==> src/rtl/divider.sv <==
// Sequential radix-2 restoring divider for RV32M DIV/DIVU/REM/REMU.
// One trial subtraction per cycle; special cases resolve in a single edge.
module divider #(
    parameter int WIDTH = 32
) (
    input  logic             clk,
    input  logic             rst_n,
    input  logic             start_in,
    input  logic [1:0]       op_in,
    input  logic [WIDTH-1:0] a_in,
    input  logic [WIDTH-1:0] b_in,
    output logic [WIDTH-1:0] result,
    output logic             busy,
    output logic             done
);

    localparam int CW = $clog2(WIDTH) + 1;
    localparam logic [WIDTH-1:0] ONE = {{(WIDTH-1){1'b0}}, 1'b1};
    localparam logic [WIDTH-1:0] MIN = {1'b1, {(WIDTH-1){1'b0}}};
    localparam logic [CW-1:0]    CNT_INIT = CW'(WIDTH);
    localparam logic [CW-1:0]    CNT_ONE  = CW'(1);

    typedef enum logic [1:0] {
        IDLE,
        CALC,
        FIX
    } state_e;

    state_e           state_q, state_d;
    logic [1:0]       op_q, op_d;
    logic [WIDTH-1:0] dvd_q, dvd_d;
    logic [WIDTH-1:0] dvs_q, dvs_d;
    logic [WIDTH-1:0] rem_q, rem_d;
    logic [WIDTH-1:0] quo_q, quo_d;
    logic [WIDTH-1:0] res_q, res_d;
    logic [CW-1:0]    cnt_q, cnt_d;
    logic             qneg_q, qneg_d;
    logic             rneg_q, rneg_d;
    logic             dz_q, dz_d;
    logic             ovf_q, ovf_d;
    logic             done_q, done_d;

    logic             in_signed;
    logic [WIDTH-1:0] a_abs;
    logic [WIDTH-1:0] b_abs;
    logic             in_dz;
    logic             in_ovf;
    logic [WIDTH:0]   rem_sh;
    logic [WIDTH:0]   trial;
    logic             fix_signed;
    logic [WIDTH-1:0] quo_fix;
    logic [WIDTH-1:0] rem_fix;

    // Operand conditioning at capture time
    always_comb begin
        in_signed = ~op_in[0];
        a_abs     = (in_signed && a_in[WIDTH-1]) ? (~a_in + ONE) : a_in;
        b_abs     = (in_signed && b_in[WIDTH-1]) ? (~b_in + ONE) : b_in;
        in_dz     = (b_in == '0);
        in_ovf    = in_signed && (a_in == MIN) && (b_in == '1);
    end

    // Trial subtraction: borrow lands in bit WIDTH
    always_comb begin
        rem_sh = {rem_q, quo_q[WIDTH-1]};
        trial  = rem_sh - {1'b0, dvs_q};
    end

    always_comb begin
        fix_signed = ~op_q[0];
        quo_fix    = (fix_signed && qneg_q) ? (~quo_q + ONE) : quo_q;
        rem_fix    = (fix_signed && rneg_q) ? (~rem_q + ONE) : rem_q;
    end

    always_comb begin
        state_d = state_q;
        op_d    = op_q;
        dvd_d   = dvd_q;
        dvs_d   = dvs_q;
        rem_d   = rem_q;
        quo_d   = quo_q;
        res_d   = res_q;
        cnt_d   = cnt_q;
        qneg_d  = qneg_q;
        rneg_d  = rneg_q;
        dz_d    = dz_q;
        ovf_d   = ovf_q;
        done_d  = 1'b0;

        unique case (state_q)
            IDLE: begin
                if (start_in) begin
                    op_d   = op_in;
                    dvd_d  = a_in;
                    dvs_d  = b_abs;
                    quo_d  = a_abs;
                    rem_d  = '0;
                    cnt_d  = CNT_INIT;
                    qneg_d = in_signed & (a_in[WIDTH-1] ^ b_in[WIDTH-1]);
                    rneg_d = in_signed & a_in[WIDTH-1];
                    dz_d   = in_dz;
                    ovf_d  = in_ovf;
                    if (in_dz || in_ovf) begin
                        state_d = FIX;
                    end else begin
                        state_d = CALC;
                    end
                end
            end
            CALC: begin
                if (!trial[WIDTH]) begin
                    rem_d = trial[WIDTH-1:0];
                    quo_d = {quo_q[WIDTH-2:0], 1'b1};
                end else begin
                    rem_d = rem_sh[WIDTH-1:0];
                    quo_d = {quo_q[WIDTH-2:0], 1'b0};
                end
                cnt_d = cnt_q - CNT_ONE;
                if (cnt_q == CNT_ONE) begin
                    state_d = FIX;
                end
            end
            FIX: begin
                done_d  = 1'b1;
                state_d = IDLE;
                unique case (1'b1)
                    dz_q:    res_d = op_q[1] ? dvd_q : '1;
                    ovf_q:   res_d = op_q[1] ? '0 : MIN;
                    default: res_d = op_q[1] ? rem_fix : quo_fix;
                endcase
            end
            default: begin
                state_d = IDLE;
            end
        endcase
    end

    always_ff @(posedge clk or negedge rst_n) begin
        if (!rst_n) begin
            state_q <= IDLE;
            op_q    <= '0;
            dvd_q   <= '0;
            dvs_q   <= '0;
            rem_q   <= '0;
            quo_q   <= '0;
            res_q   <= '0;
            cnt_q   <= '0;
            qneg_q  <= 1'b0;
            rneg_q  <= 1'b0;
            dz_q    <= 1'b0;
            ovf_q   <= 1'b0;
            done_q  <= 1'b0;
        end else begin
            state_q <= state_d;
            op_q    <= op_d;
            dvd_q   <= dvd_d;
            dvs_q   <= dvs_d;
            rem_q   <= rem_d;
            quo_q   <= quo_d;
            res_q   <= res_d;
            cnt_q   <= cnt_d;
            qneg_q  <= qneg_d;
            rneg_q  <= rneg_d;
            dz_q    <= dz_d;
            ovf_q   <= ovf_d;
            done_q  <= done_d;
        end
    end

    assign result = res_q;
    assign busy   = (state_q != IDLE);
    assign done   = done_q;

endmodule

==> config.mk <==
export PLATFORM = ihp-sg13g2
export DESIGN_NAME = divider
export DESIGN_NICKNAME = d
export VERILOG_FILES = /design/src/rtl/divider.sv
export SDC_FILE = /design/constraint.sdc
export NUM_CORES = 1
export LEC_CHECK = 0
export ABC_AREA = 1
export BUFFER_PORTS_ARGS = -buffer_cell sg13g2_buf_2
export CORE_ASPECT_RATIO = 0.8
export CORE_MARGIN = 20
export CORE_UTILIZATION = 43
export DETAILED_ROUTE_END_ITERATION = 16
export HOLD_SLACK_MARGIN = 0.1
export SYNTH_ARGS = -nofsm -noshare
export SYNTH_HDL_FRONTEND = slang
export SYNTH_SLANG_ARGS = --single-unit
export TNS_END_PERCENT = 30
==> constraint.sdc <==
create_clock -name clk -period 4.55 [get_ports clk]
set_clock_uncertainty 0.2 [all_clocks]
set_input_delay 0.91 -clock clk [delete_from_list [all_inputs] [get_ports clk]]
set_output_delay 0.91 -clock clk [all_outputs]
set_load 0.02 [all_outputs]
# Word level (Yosys, flattened, before mapping)
# Index checks and enable logic that the tools add are counted.
dict set report totals {
  regBits 175
  in_bits 69
  output_inout_bits 34
  elab_cells 70
}
dict set report classes {
  addsub 6
  n_eq_ne 7
  muxes 21
  bitwise_logic 9
  n_reduce_logical 14
}
# cell n
set op_table {}
lappend op_table {{32-bit two-way mux} 10}
lappend op_table {{32-bit one-hot mux with 2 select lines} 3}
lappend op_table {{32-bit by 1-bit adder with 32-bit output (second input constant)} 4}
lappend op_table {{32-bit inverter} 4}
lappend op_table {{32-bit == test (second input constant)} 2}
lappend op_table {{33-bit by 32-bit subtractor with 33-bit output} 1}
lappend op_table {{32-bit zero test} 1}
lappend op_table {{6-bit one-hot mux with 2 select lines} 1}
lappend op_table {{6-bit by 1-bit == test with 1-bit output (second input constant)} 1}
lappend op_table {{1-bit logical AND} 6}
lappend op_table {{2-bit two-way mux} 3}
lappend op_table {{6-bit two-way mux} 1}
lappend op_table {{2-bit AND reduction} 3}
lappend op_table {{6-bit by 1-bit subtractor with 6-bit output (second input constant)} 1}
lappend op_table {{2-bit != test (second input constant)} 2}
lappend op_table {{2-bit one-hot mux with 2 select lines} 1}
lappend op_table {{2-bit nonzero test} 2}
lappend op_table {{1-bit AND} 2}
lappend op_table {{2-bit by 1-bit == test with 1-bit output (second input constant)} 1}
lappend op_table {{2-bit == test (second input constant)} 1}
lappend op_table {{2-bit zero test} 1}
lappend op_table {{1-bit two-way mux} 2}
lappend op_table {{1-bit inverter} 2}
lappend op_table {{1-bit logical OR} 1}
lappend op_table {{1-bit XOR} 1}

# Longest topological paths before layout
# Gate-level depths: netlist of run 1.
dict set report logic_depth {
  depth_word 7
  mapped_depth 43
  mapped_depth_nobuf 40
}

# Least setup slack after synthesis of run 1
# No wires, ideal clock.
dict set report synth_timing {
  path_type {input -> register}
  from {input b_in[0]}
  to {register state_q[1]}
  setup_ps 118
  arrival_time_ps 3478
  t_required_ps 4232
  slack_ps 754
  stages 32
  path_buffers 0
  cell_sequence {inv_2 > nand3_1 > nand2b_1 > nor3_1 > nand3_1 > nand2b_1 > nor2_1 > inv_1 > nor3_1 > nand2_1 > nor2_1 > inv_1 > nor2_1 > inv_1 > nor3_1 > nand2_1 > nor2_1 > inv_1 > nor2_1 > inv_1 > nor3_1 > nand2_1 > nor2_1 > inv_1 > nor2_1 > inv_1 > nor3_1 > nand2b_1 > nor2_1 > nand4_1 > nand2_1 > and3_1}
}
dict set report synth_via {
  elab_chain_len 6
  word_cells_on_any_way 7
  cone_classes {eq/ne: 1; mux: 3; reduce/logical: 3}
}
# element line
set synth_rtl {}
lappend synth_rtl {{start, declared} 11} ;# input logic [WIDTH-1:0] b_in,
lappend synth_rtl {{32-bit == test} 60} ;# in_ovf = in_signed && (a_in == MIN) && (b_in == '1);
lappend synth_rtl {{1-bit logical AND} 60}
lappend synth_rtl {{1-bit logical OR (*)} 103} ;# if (in_dz || in_ovf) begin
lappend synth_rtl {{2-bit two-way mux (*)} 103}
lappend synth_rtl {{2-bit two-way mux (*)} 92} ;# if (start_in) begin
lappend synth_rtl {{2-bit one-hot mux with 2 select lines (*)} 90} ;# unique case (state_q)
lappend synth_rtl {{end signal, assigned} 154} ;# state_q <= state_d;
lappend synth_rtl {{end, declared} 29} ;# state_e state_q, state_d;
# Mark *: on every way between the ends. The rest lies on a longest branch, timed or not. The select of a mux whose other input is x is not followed.
# A chain may end at the register's enable or synchronous reset.

# Worst setup path after layout of run 1
# Ends and elaborated chain as after synthesis.

==> impl_metrics.json, run 1 <==
{
  "power_leakage_nw": 1670,
  "synth_cell_types": 34,
  "hold_class": "reg2reg",
  "final_area_mm2": 0.0243,
  "track_usage_pct": 8.94,
  "routed_via_density": 6.14,
  "grt_setup_unrepaired": "no",
  "clock.fmax_mhz": 241,
  "yosysTopAreaCell": "dfrbpq_1",
  "placed_area_mm2": 0.0227,
  "hold_slack_ns": 0.101,
  "endpoint_kind": "register",
  "status": "finished, violations left",
  "grt_pass1_wl_um": 75200,
  "cts_buffer_depth": 3,
  "final.min_clock_period_ns": 4.16,
  "nWellTaps": 0,
  "drc": 0,
  "min_period_over_period_pct": 91.3,
  "avgSynthCellArea_um2": 13.2,
  "routed-wl-metal4_um": 962,
  "p_comb_share_pct": 25.5,
  "worst_pin_slew_ns": 0.447,
  "drive_above_1_share_pct": 11.9,
  "crit_family": "simple AND/OR/NAND/NOR gates",
  "final_util_pct": 49.3,
  "place.gp.congestion": 0.503,
  "dp_hpwl_um": 38000,
  "swShare_pct": 28.1,
  "seq_area_frac_synth_pct": 39.4,
  "metal3_wirelength_um": 21900,
  "ir_drop_mv": 8.33,
  "max_slew_margin_pct": 82.2,
  "final_max_slew_viol_count": 0,
  "wl_per_cell_um": 25.7,
  "internal_power_mw": 4.01,
  "clk-insertion-delay-late_ns": 0.38,
  "synth_top_area_share_pct": 39.4,
  "drtAntennaViolNets": 0,
  "slowest_delay_ns": 0.21,
  "dr.max_layer_used": "Metal4",
  "crit_type": "in2reg",
  "p_sw_mw": 1.57,
  "wl_metal2_um": 24800,
  "nNetsFinal": 1907,
  "initialDrtViolationCount": 545,
  "synth_nets": 1714,
  "die_h_um": 241,
  "path_buf_inv": 9,
  "coreArea_mm2": 0.0493,
  "crit_path_frequent_cell": "nor2_1",
  "rows": 52,
  "setup_viol": 0,
  "diodes": 0,
  "final_common_cell": "nand2_1",
  "start_util_pct": 44.1,
  "p_seq_share_pct": 46.1,
  "violations": "fanout limit",
  "synth_area_mm2": 0.0217,
  "finalPower_mw": 5.58,
  "dieWidth_um": 291,
  "clockPowerShare_pct": 28.4,
  "grt_overflow": 0,
  "ys_ff_latch": 175,
  "dr.pass1.iters": 4,
  "setup_tns_ns": 0,
  "io-pin-count": 103,
  "power_density_mw_per_mm2": 230,
  "layout_common_cells": "nand2_1 (232), a21oi_1 (185), dfrbpq_1 (175)",
  "cp.arrival_ns": 4.22,
  "start_kind": "input pin",
  "critPathRequiredTime_ns": 4.61,
  "io_buffers": 102,
  "totalWireLength_um": 47600,
  "hold_violations": 0,
  "cts_sinks": 175,
  "antenna_found_initial": 0,
  "crit_path_max_fanout": 5,
  "max_cap_viol_count": 0,
  "synthTopCellsByArea": "dfrbpq_1 (39%), nand2_1 (7.7%), a21oi_1 (7.7%), o21ai_1 (7.1%), nor2_1 (5.8%)",
  "grt_pass1_vias": 11568,
  "cts.clk_slew.worst_paths_ns": 0.03,
  "reg2reg_setup_slack_ns": 0.47,
  "synth_cells": 1645,
  "die_area_mm2": 0.0703,
  "cts-buffers-inserted": 49,
  "root_buffer": "buf_8",
  "critical-path-slowest-cell": "nand4_1",
  "cts.htree.levels": 5,
  "area_growth_pct": 11.8,
  "yosys_warnings": 1,
  "drv_fanout": 1,
  "cts_tree": "built",
  "vias": 11359,
  "grt_max_degree": 17
}
-- per-stage QoR --
step	setup slack, ns	instances
global placement	0.134	1786
CTS	0.436	1850
detailed placement	0.0364	1786
finish	0.395	1851
floorplan	0.754	1645
global route	0.00334	1851
-- worst paths after layout --
path                           from    endpoint  cells after the start
min                        cnt_q[4]    cnt_q[4]                      2
max in group asynchronous     rst_n  result[13]                      6
max                         b_in[0]  state_q[1]                     33
min in group asynchronous     rst_n  result[24]                      1
min reg2reg                cnt_q[4]    cnt_q[4]                      2
max reg2reg                rem_q[0]   rem_q[26]                     39
-- power groups by stage --
stage | sequential [mW] | combinational, mW | clock, mW
floorplan | 2.48 | 1.15 | 0
detailed placement | 2.59 | 1.41 | 0
finish | 2.57 | 1.42 | 1.59
global route | 2.59 | 1.61 | 1.67
CTS | 2.57 | 1.42 | 1.60
global placement | 2.58 | 1.39 | 0
-- what timing repair did --
action                                  in CTS  in global routing
gates resized for setup                      0                  2
hold buffers                                 0                  0
endpoints found under the setup margin       0                  1
setup buffers                                0                  1
-- final cells by class --
cell class              instances  area, um^2
clock buffers                  49        1500
clock inverters                15        81.6
fillers                      3007       25000
inverters                     171         991
multi-input cells            1198       11200
flip-flops and latches        175        8570
repair buffers                243        1950
-- kinds of logic after synthesis --
| family | synth area share (%) |
|---|---|
| xor gates and xnor gates | 4.21 |
| DFF | 39.4 |
| buffers and inverters | 9.11 |
| and+or+nand+nor | 26.8 |
| muxes | 1.08 |
| AOI/OAI and AO/OA | 19.3 |
-- state kept, by name, indices dropped and copies added, names as in the netlist --
register and cells:
dz_q 1, rem_q 32, dvs_q 32, state_q 2, qneg_q 1, quo_q 32
ovf_q 1, cnt_q 6, done 1, dvd_q 32, rneg_q 1, result 32
op_q 2
-- worst register-to-register path: cells and delay by family (launching register included) --
kind	cells	stage delay (ns)
AOI/OAI and AO/OA	2	0.19
buffers and inverters	2	0.38
DFF	1	0.23
and+or+nand+nor	35	2.97
-- layer usage --
| metal | vias to the layer above | global-route usage [%] |
|---|---|---|
| Metal1 | 5996 | - |
| Metal3 | 181 | 15.0 |
| Metal5 | - | 0 |
| Metal4 | 0 | 0.0554 |
| Metal2 | 5182 | 21.4 |
-- Yosys cell counts (all sizes together) --
master	n
a21oi	186
nor2b	9
nand2	238
dlygate4sd2	1
o21ai	170
xor2	22
dfrbpq	175
or2	1
a22oi	12
nor3	11
a21o	66
nand4	21
nand3b	50
mux2	13
nand2b	24
nor4	3
nand3	129
or4	1
and3	1
xnor2	41
nor2	200
buf	100
inv	171
No activity file was read; power rests on OpenSTA's default activity.
==> run 2: changes to the inputs <==
--- a/config.mk
+++ b/config.mk
@@ -7,11 +7,14 @@
 export LEC_CHECK = 0
 export ABC_AREA = 1
 export BUFFER_PORTS_ARGS = -buffer_cell sg13g2_buf_2
+export CELL_PAD_IN_SITES_DETAIL_PLACEMENT = 1
+export CELL_PAD_IN_SITES_GLOBAL_PLACEMENT = 1
 export CORE_ASPECT_RATIO = 0.8
 export CORE_MARGIN = 20
 export CORE_UTILIZATION = 43
 export DETAILED_ROUTE_END_ITERATION = 16
 export HOLD_SLACK_MARGIN = 0.1
+export PLACE_DENSITY_LB_ADDON = 0.1
 export SYNTH_ARGS = -nofsm -noshare
 export SYNTH_HDL_FRONTEND = slang
 export SYNTH_SLANG_ARGS = --single-unit
==> constraint.sdc (replaced) <==
create_clock -name clk -period 5.4 [get_ports clk]
set_clock_uncertainty 0.2 [all_clocks]
set_input_delay 1.08 -clock clk [delete_from_list [all_inputs] [get_ports clk]]
set_output_delay 1.08 -clock clk [all_outputs]
set_load 0.02 [all_outputs]
==> run 2 against run 1 <==
Against the previous run: the flow still finishes with violations (fanout limit); die area stayed put; final area barely moved; sequential power fell by 16%; count of clock-buffer cells in the layout unchanged.
==> impl_metrics.json, run 2 (synthesized netlist as in run 1, its figures left out) <==
{
  "status": "finished, violations left",
  "violations": "fanout limit",
  "grt_pass1_wl_um": 81100,
  "grt_overflow": 0,
  "reg2reg_setup_slack_ns": 1.27,
  "drv_fanout": 1,
  "crit_path_max_fanout": 3,
  "final.min_clock_period_ns": 4.45,
  "area_growth_pct": 11.8,
  "routed_via_density": 6.18,
  "crit_type": "in2reg",
  "diodes": 0,
  "rows": 52,
  "clock.fmax_mhz": 225,
  "vias": 11465,
  "max_cap_viol_count": 0,
  "hold_slack_ns": 0.104,
  "coreArea_mm2": 0.0493,
  "cts_sinks": 175,
  "power_leakage_nw": 1500,
  "cts_tree": "built",
  "io_buffers": 102,
  "die_area_mm2": 0.0703,
  "critical-path-slowest-cell": "nand4_1",
  "p_comb_share_pct": 25.6,
  "post_cts_resized": 0,
  "cts.htree.levels": 5,
  "cts_setup_buffers": 0,
  "cts.clk_slew.worst_paths_ns": 0.03,
  "final_max_slew_viol_count": 0,
  "totalWireLength_um": 51500,
  "clk-insertion-delay-late_ns": 0.38,
  "setup_tns_ns": 0,
  "final_common_cell": "nand2_1",
  "grt_setup_unrepaired": "no",
  "antenna_found_initial": 0,
  "worst_pin_slew_ns": 0.465,
  "wl_per_cell_um": 27.8,
  "initialDrtViolationCount": 525,
  "power_density_mw_per_mm2": 194,
  "setup_viol": 0,
  "dieWidth_um": 291,
  "nNetsFinal": 1910,
  "cts_buffer_depth": 3,
  "p_seq_share_pct": 45.8,
  "max_slew_margin_pct": 81.5,
  "hold_class": "reg2reg",
  "layout_common_cells": "nand2_1 (232), a21oi_1 (185), dfrbpq_1 (175)",
  "clockPowerShare_pct": 28.6,
  "p_sw_mw": 1.34,
  "final_util_pct": 49.3,
  "internal_power_mw": 3.38,
  "min_period_over_period_pct": 82.4,
  "hold_buffers": 1,
  "die_h_um": 241,
  "dr.pass1.iters": 4,
  "cts-buffers-inserted": 49,
  "hold_violations": 0,
  "place.gp.congestion": 0.497,
  "nWellTaps": 0,
  "root_buffer": "buf_8",
  "cp.arrival_ns": 4.51,
  "drtAntennaViolNets": 0,
  "io-pin-count": 103,
  "critPathRequiredTime_ns": 5.46,
  "endpoint_kind": "register",
  "start_util_pct": 44.1,
  "grt_pass1_vias": 12179,
  "grt_max_degree": 17,
  "drc": 0,
  "drive_above_1_share_pct": 11.7,
  "swShare_pct": 28.3,
  "ir_drop_mv": 6.32,
  "slowest_delay_ns": 0.23,
  "start_kind": "input pin",
  "track_usage_pct": 9.66,
  "dp_hpwl_um": 41300
}
==> run 2: worst paths after layout <==
kind,startpoint,cells past startpoint,end
worst max register to register,quo_q[31],42,rem_q[27]
worst min-delay path,result[31],2,result[31]
max in group asynchronous,rst_n,5,rem_q[1]
min in group asynchronous,rst_n,1,dvd_q[26]
worst min register to register,result[31],2,result[31]
worst max-delay path,b_in[2],33,state_q[1]
==> run 2: layout make-up <==
type	count	area (um^2)
clock buffers	49	1500
clock inverters	15	81.6
fillers	3593	25000
inverters	171	991
multi-input cells	1198	11200
flip-flops and latches	175	8570
repair buffers	246	1980
==> run 2: power by group through the flow <==
| stage | combinational [mW] | sequential, mW | clock [mW] |
|---|---|---|---|
| final | 1.21 | 2.16 | 1.35 |
| after global routing | 1.38 | 2.18 | 1.41 |
| after CTS | 1.22 | 2.16 | 1.36 |
| after detailed placement | 1.21 | 2.18 | 0 |
| after global placement | 1.18 | 2.18 | 0 |
| after floorplan | 0.971 | 2.09 | 0 |
==> run 2: through the flow <==
| step | power (mW) | setup slack (ns) | cells | cell area (um^2) |
|---|---|---|---|---|
| floorplan | 3.06 | 1.43 | 1645 | 21700 |
| global placement | 3.36 | 0.627 | 1789 | 22700 |
| detailed placement | 3.39 | 0.558 | 1789 | 22700 |
| CTS | 4.75 | 0.948 | 1854 | 24300 |
| global route | 4.97 | 0.465 | 1854 | 24300 |
| finish | 4.72 | 0.952 | 1854 | 24300 |
==> run 2: critical path, delay by kind of cell <==
kind | cells | cell delay (ns)
and+or+nand+nor | 24 | 2.92
buffers and inverters | 9 | 0.51
==> run 2: per-layer routing <==
| metal | global-route usage [%] | routed length [um] | vias to the layer above |
|---|---|---|---|
| Metal1 | - | - | 6000 |
| Metal2 | 23.5 | 27700 | 5357 |
| Metal3 | 15.9 | 23300 | 108 |
| Metal4 | 0 | 498 | 0 |
| Metal5 | 0 | 0 | - |
==> run 3: changes to the inputs <==
==> constraint.sdc (replaced) <==
create_clock -name clk -period 3.8 [get_ports clk]
set_clock_uncertainty 0.2 [all_clocks]
set_input_delay 0.76 -clock clk [delete_from_list [all_inputs] [get_ports clk]]
set_output_delay 0.76 -clock clk [all_outputs]
set_load 0.02 [all_outputs]
==> run 3 against run 2 <==
Against the previous run: wire length grew 6.8%; sequential power increased by 43%; global-route usage is 0.33 points higher; flip-flop and latch count unchanged; utilization up 2.5 points; critical path type unchanged; setup slack worse by 1.1 ns; the run ends with fanout limit, setup timing unresolved; count of clock-buffer cells in the layout is the same; largest cell class unchanged.
==> impl_metrics.json, run 3 (synthesized netlist as in run 1, its figures left out) <==
{
  "coreArea_mm2": 0.0493,
  "power_density_mw_per_mm2": 269,
  "fillers": 3603,
  "cp.arrival_ns": 4.02,
  "final_common_cell": "buf_1",
  "max_slew_margin_pct": 82.5,
  "nWellTaps": 0,
  "setup_viol": 1,
  "setup_ws_ns": -0.163,
  "violations": "fanout limit, setup timing",
  "rows": 52,
  "power_leakage_nw": 1410,
  "status": "finished, violations left",
  "grt_max_degree": 17,
  "io_buffers": 102,
  "clockPowerShare_pct": 28.0,
  "hold_class": "reg2reg",
  "start_kind": "input pin",
  "cts_tree": "built",
  "die_area_mm2": 0.0703,
  "die_h_um": 241,
  "critPathRequiredTime_ns": 3.85,
  "cts.clk_slew.worst_paths_ns": 0.03,
  "diodes": 0,
  "nNetsFinal": 2029,
  "dieWidth_um": 291,
  "p_sw_mw": 1.97,
  "initialDrtViolationCount": 577,
  "clock.fmax_mhz": 252,
  "hold_slack_ns": 0.106,
  "crit_path_frequent_cell": "buf_1",
  "place.gp.congestion": 0.496,
  "vias": 12005,
  "drtAntennaViolNets": 0,
  "hold_buffers": 0,
  "crit_type": "in2reg",
  "drc": 0,
  "grt_setup_unrepaired": "yes",
  "hold_violations": 0,
  "regArea_mm2": 0.00858,
  "drv_fanout": 1,
  "p_seq_share_pct": 44.9,
  "drive_above_1_share_pct": 14.9,
  "dr.pass1.iters": 4,
  "cts.htree.levels": 5,
  "critical-path-slowest-cell": "nand2b_1",
  "cts_sinks": 175,
  "final.min_clock_period_ns": 3.96,
  "internal_power_mw": 4.89,
  "slowest_delay_ns": 0.15,
  "crit_path_max_fanout": 2,
  "finalNonFillerCells": 1973,
  "min_period_over_period_pct": 104,
  "area_growth_pct": 17.5,
  "swShare_pct": 28.7,
  "wl_per_cell_um": 27.9,
  "dp_hpwl_um": 42200,
  "clk-insertion-delay-late_ns": 0.38,
  "endpoint_kind": "register",
  "io-pin-count": 103,
  "layout_common_cells": "buf_1 (252), nand2_1 (211), a21oi_1 (184)",
  "worst_pin_slew_ns": 0.439,
  "routed_via_density": 6.08,
  "p_comb_share_pct": 27.1,
  "grt_pass1_wl_um": 84000,
  "dp_cells": 1856,
  "totalWireLength_um": 55000,
  "cts_buffer_depth": 3,
  "grt_overflow": 0,
  "setup_tns_ns": -0.163,
  "antenna_found_initial": 0,
  "grt_pass1_vias": 12530,
  "final_max_slew_viol_count": 0,
  "track_usage_pct": 9.99,
  "max_cap_viol_count": 0,
  "cts-buffers-inserted": 49,
  "ir_drop_mv": 6.61,
  "root_buffer": "buf_8",
  "multiInputGateArea_mm2": 0.0114,
  "start_util_pct": 44.1
}
run 3: cell type report:
cell class | count | area share (%)
Clock buffer | 49 | 5.89
Clock inverter | 15 | 0.319
Inverter | 171 | 4.03
Multi-Input combinational cell | 1198 | 44.7
Sequential cell | 175 | 33.6
Timing Repair Buffer | 365 | 11.6
run 3: final timing paths:
path                            start         end  slack [ns]  cells past startpoint
max in group asynchronous       rst_n    rem_q[7]        1.98                      5
setup / recovery              a_in[1]   quo_q[14]       -0.16                     45
setup reg to reg             rem_q[1]  result[30]        0.08                     36
hold reg to reg            result[12]  result[12]        0.11                      1
hold / removal             result[12]  result[12]        0.11                      1
min in group asynchronous       rst_n   rem_q[30]        0.47                      1
run 3: power by group through the flow:
stage	Clock [mW]	Combinational, mW	Sequential, mW
final	1.92	1.86	3.08
after global routing	2.02	2.10	3.10
after CTS	1.93	1.80	3.08
after detailed placement	0	1.76	3.10
after global placement	0	1.71	3.09
after floorplan	0	1.38	2.97
run 3: per-stage QoR:
step	worst slack [ns]	cell area, um^2	power, mW	utilization, %
6_report	-0.163	25600	6.86	51.8
5_1_grt	-0.364	25600	7.22	51.8
4_1_cts	-0.00225	24800	6.80	50.3
3_5_place_dp	-0.405	23200	4.85	47.1
3_3_place_gp	-0.261	23200	4.80	47.1
2_1_floorplan	0.154	21700	4.35	-
run 3: critical path, delay by kind of cell:
| family | cells | cell delay, ns |
|---|---|---|
| AO/OA/AOI/OAI | 3 | 0.23 |
| buffers and inverters | 29 | 1.89 |
| AND/OR/NAND/NOR | 13 | 1.15 |
run 3: timing repair:
item                       4_1_cts  5_1_grt
pin swaps                        1       24
resized for setup                5       77
setup buffers                    1       53
setup endpoints to repair       22       56
run 3: routing by layer:
metal   wire length (um)  up-vias  part of all wire (%)  global-route usage [%]
Metal1                 -     6234                     -                       -
Metal2             29900     5648                    54                    24.3
Metal5                 8        -                 0.015                       0
Metal4              1050        2                   1.9                   0.203
Metal3             24100      121                    44                    16.3
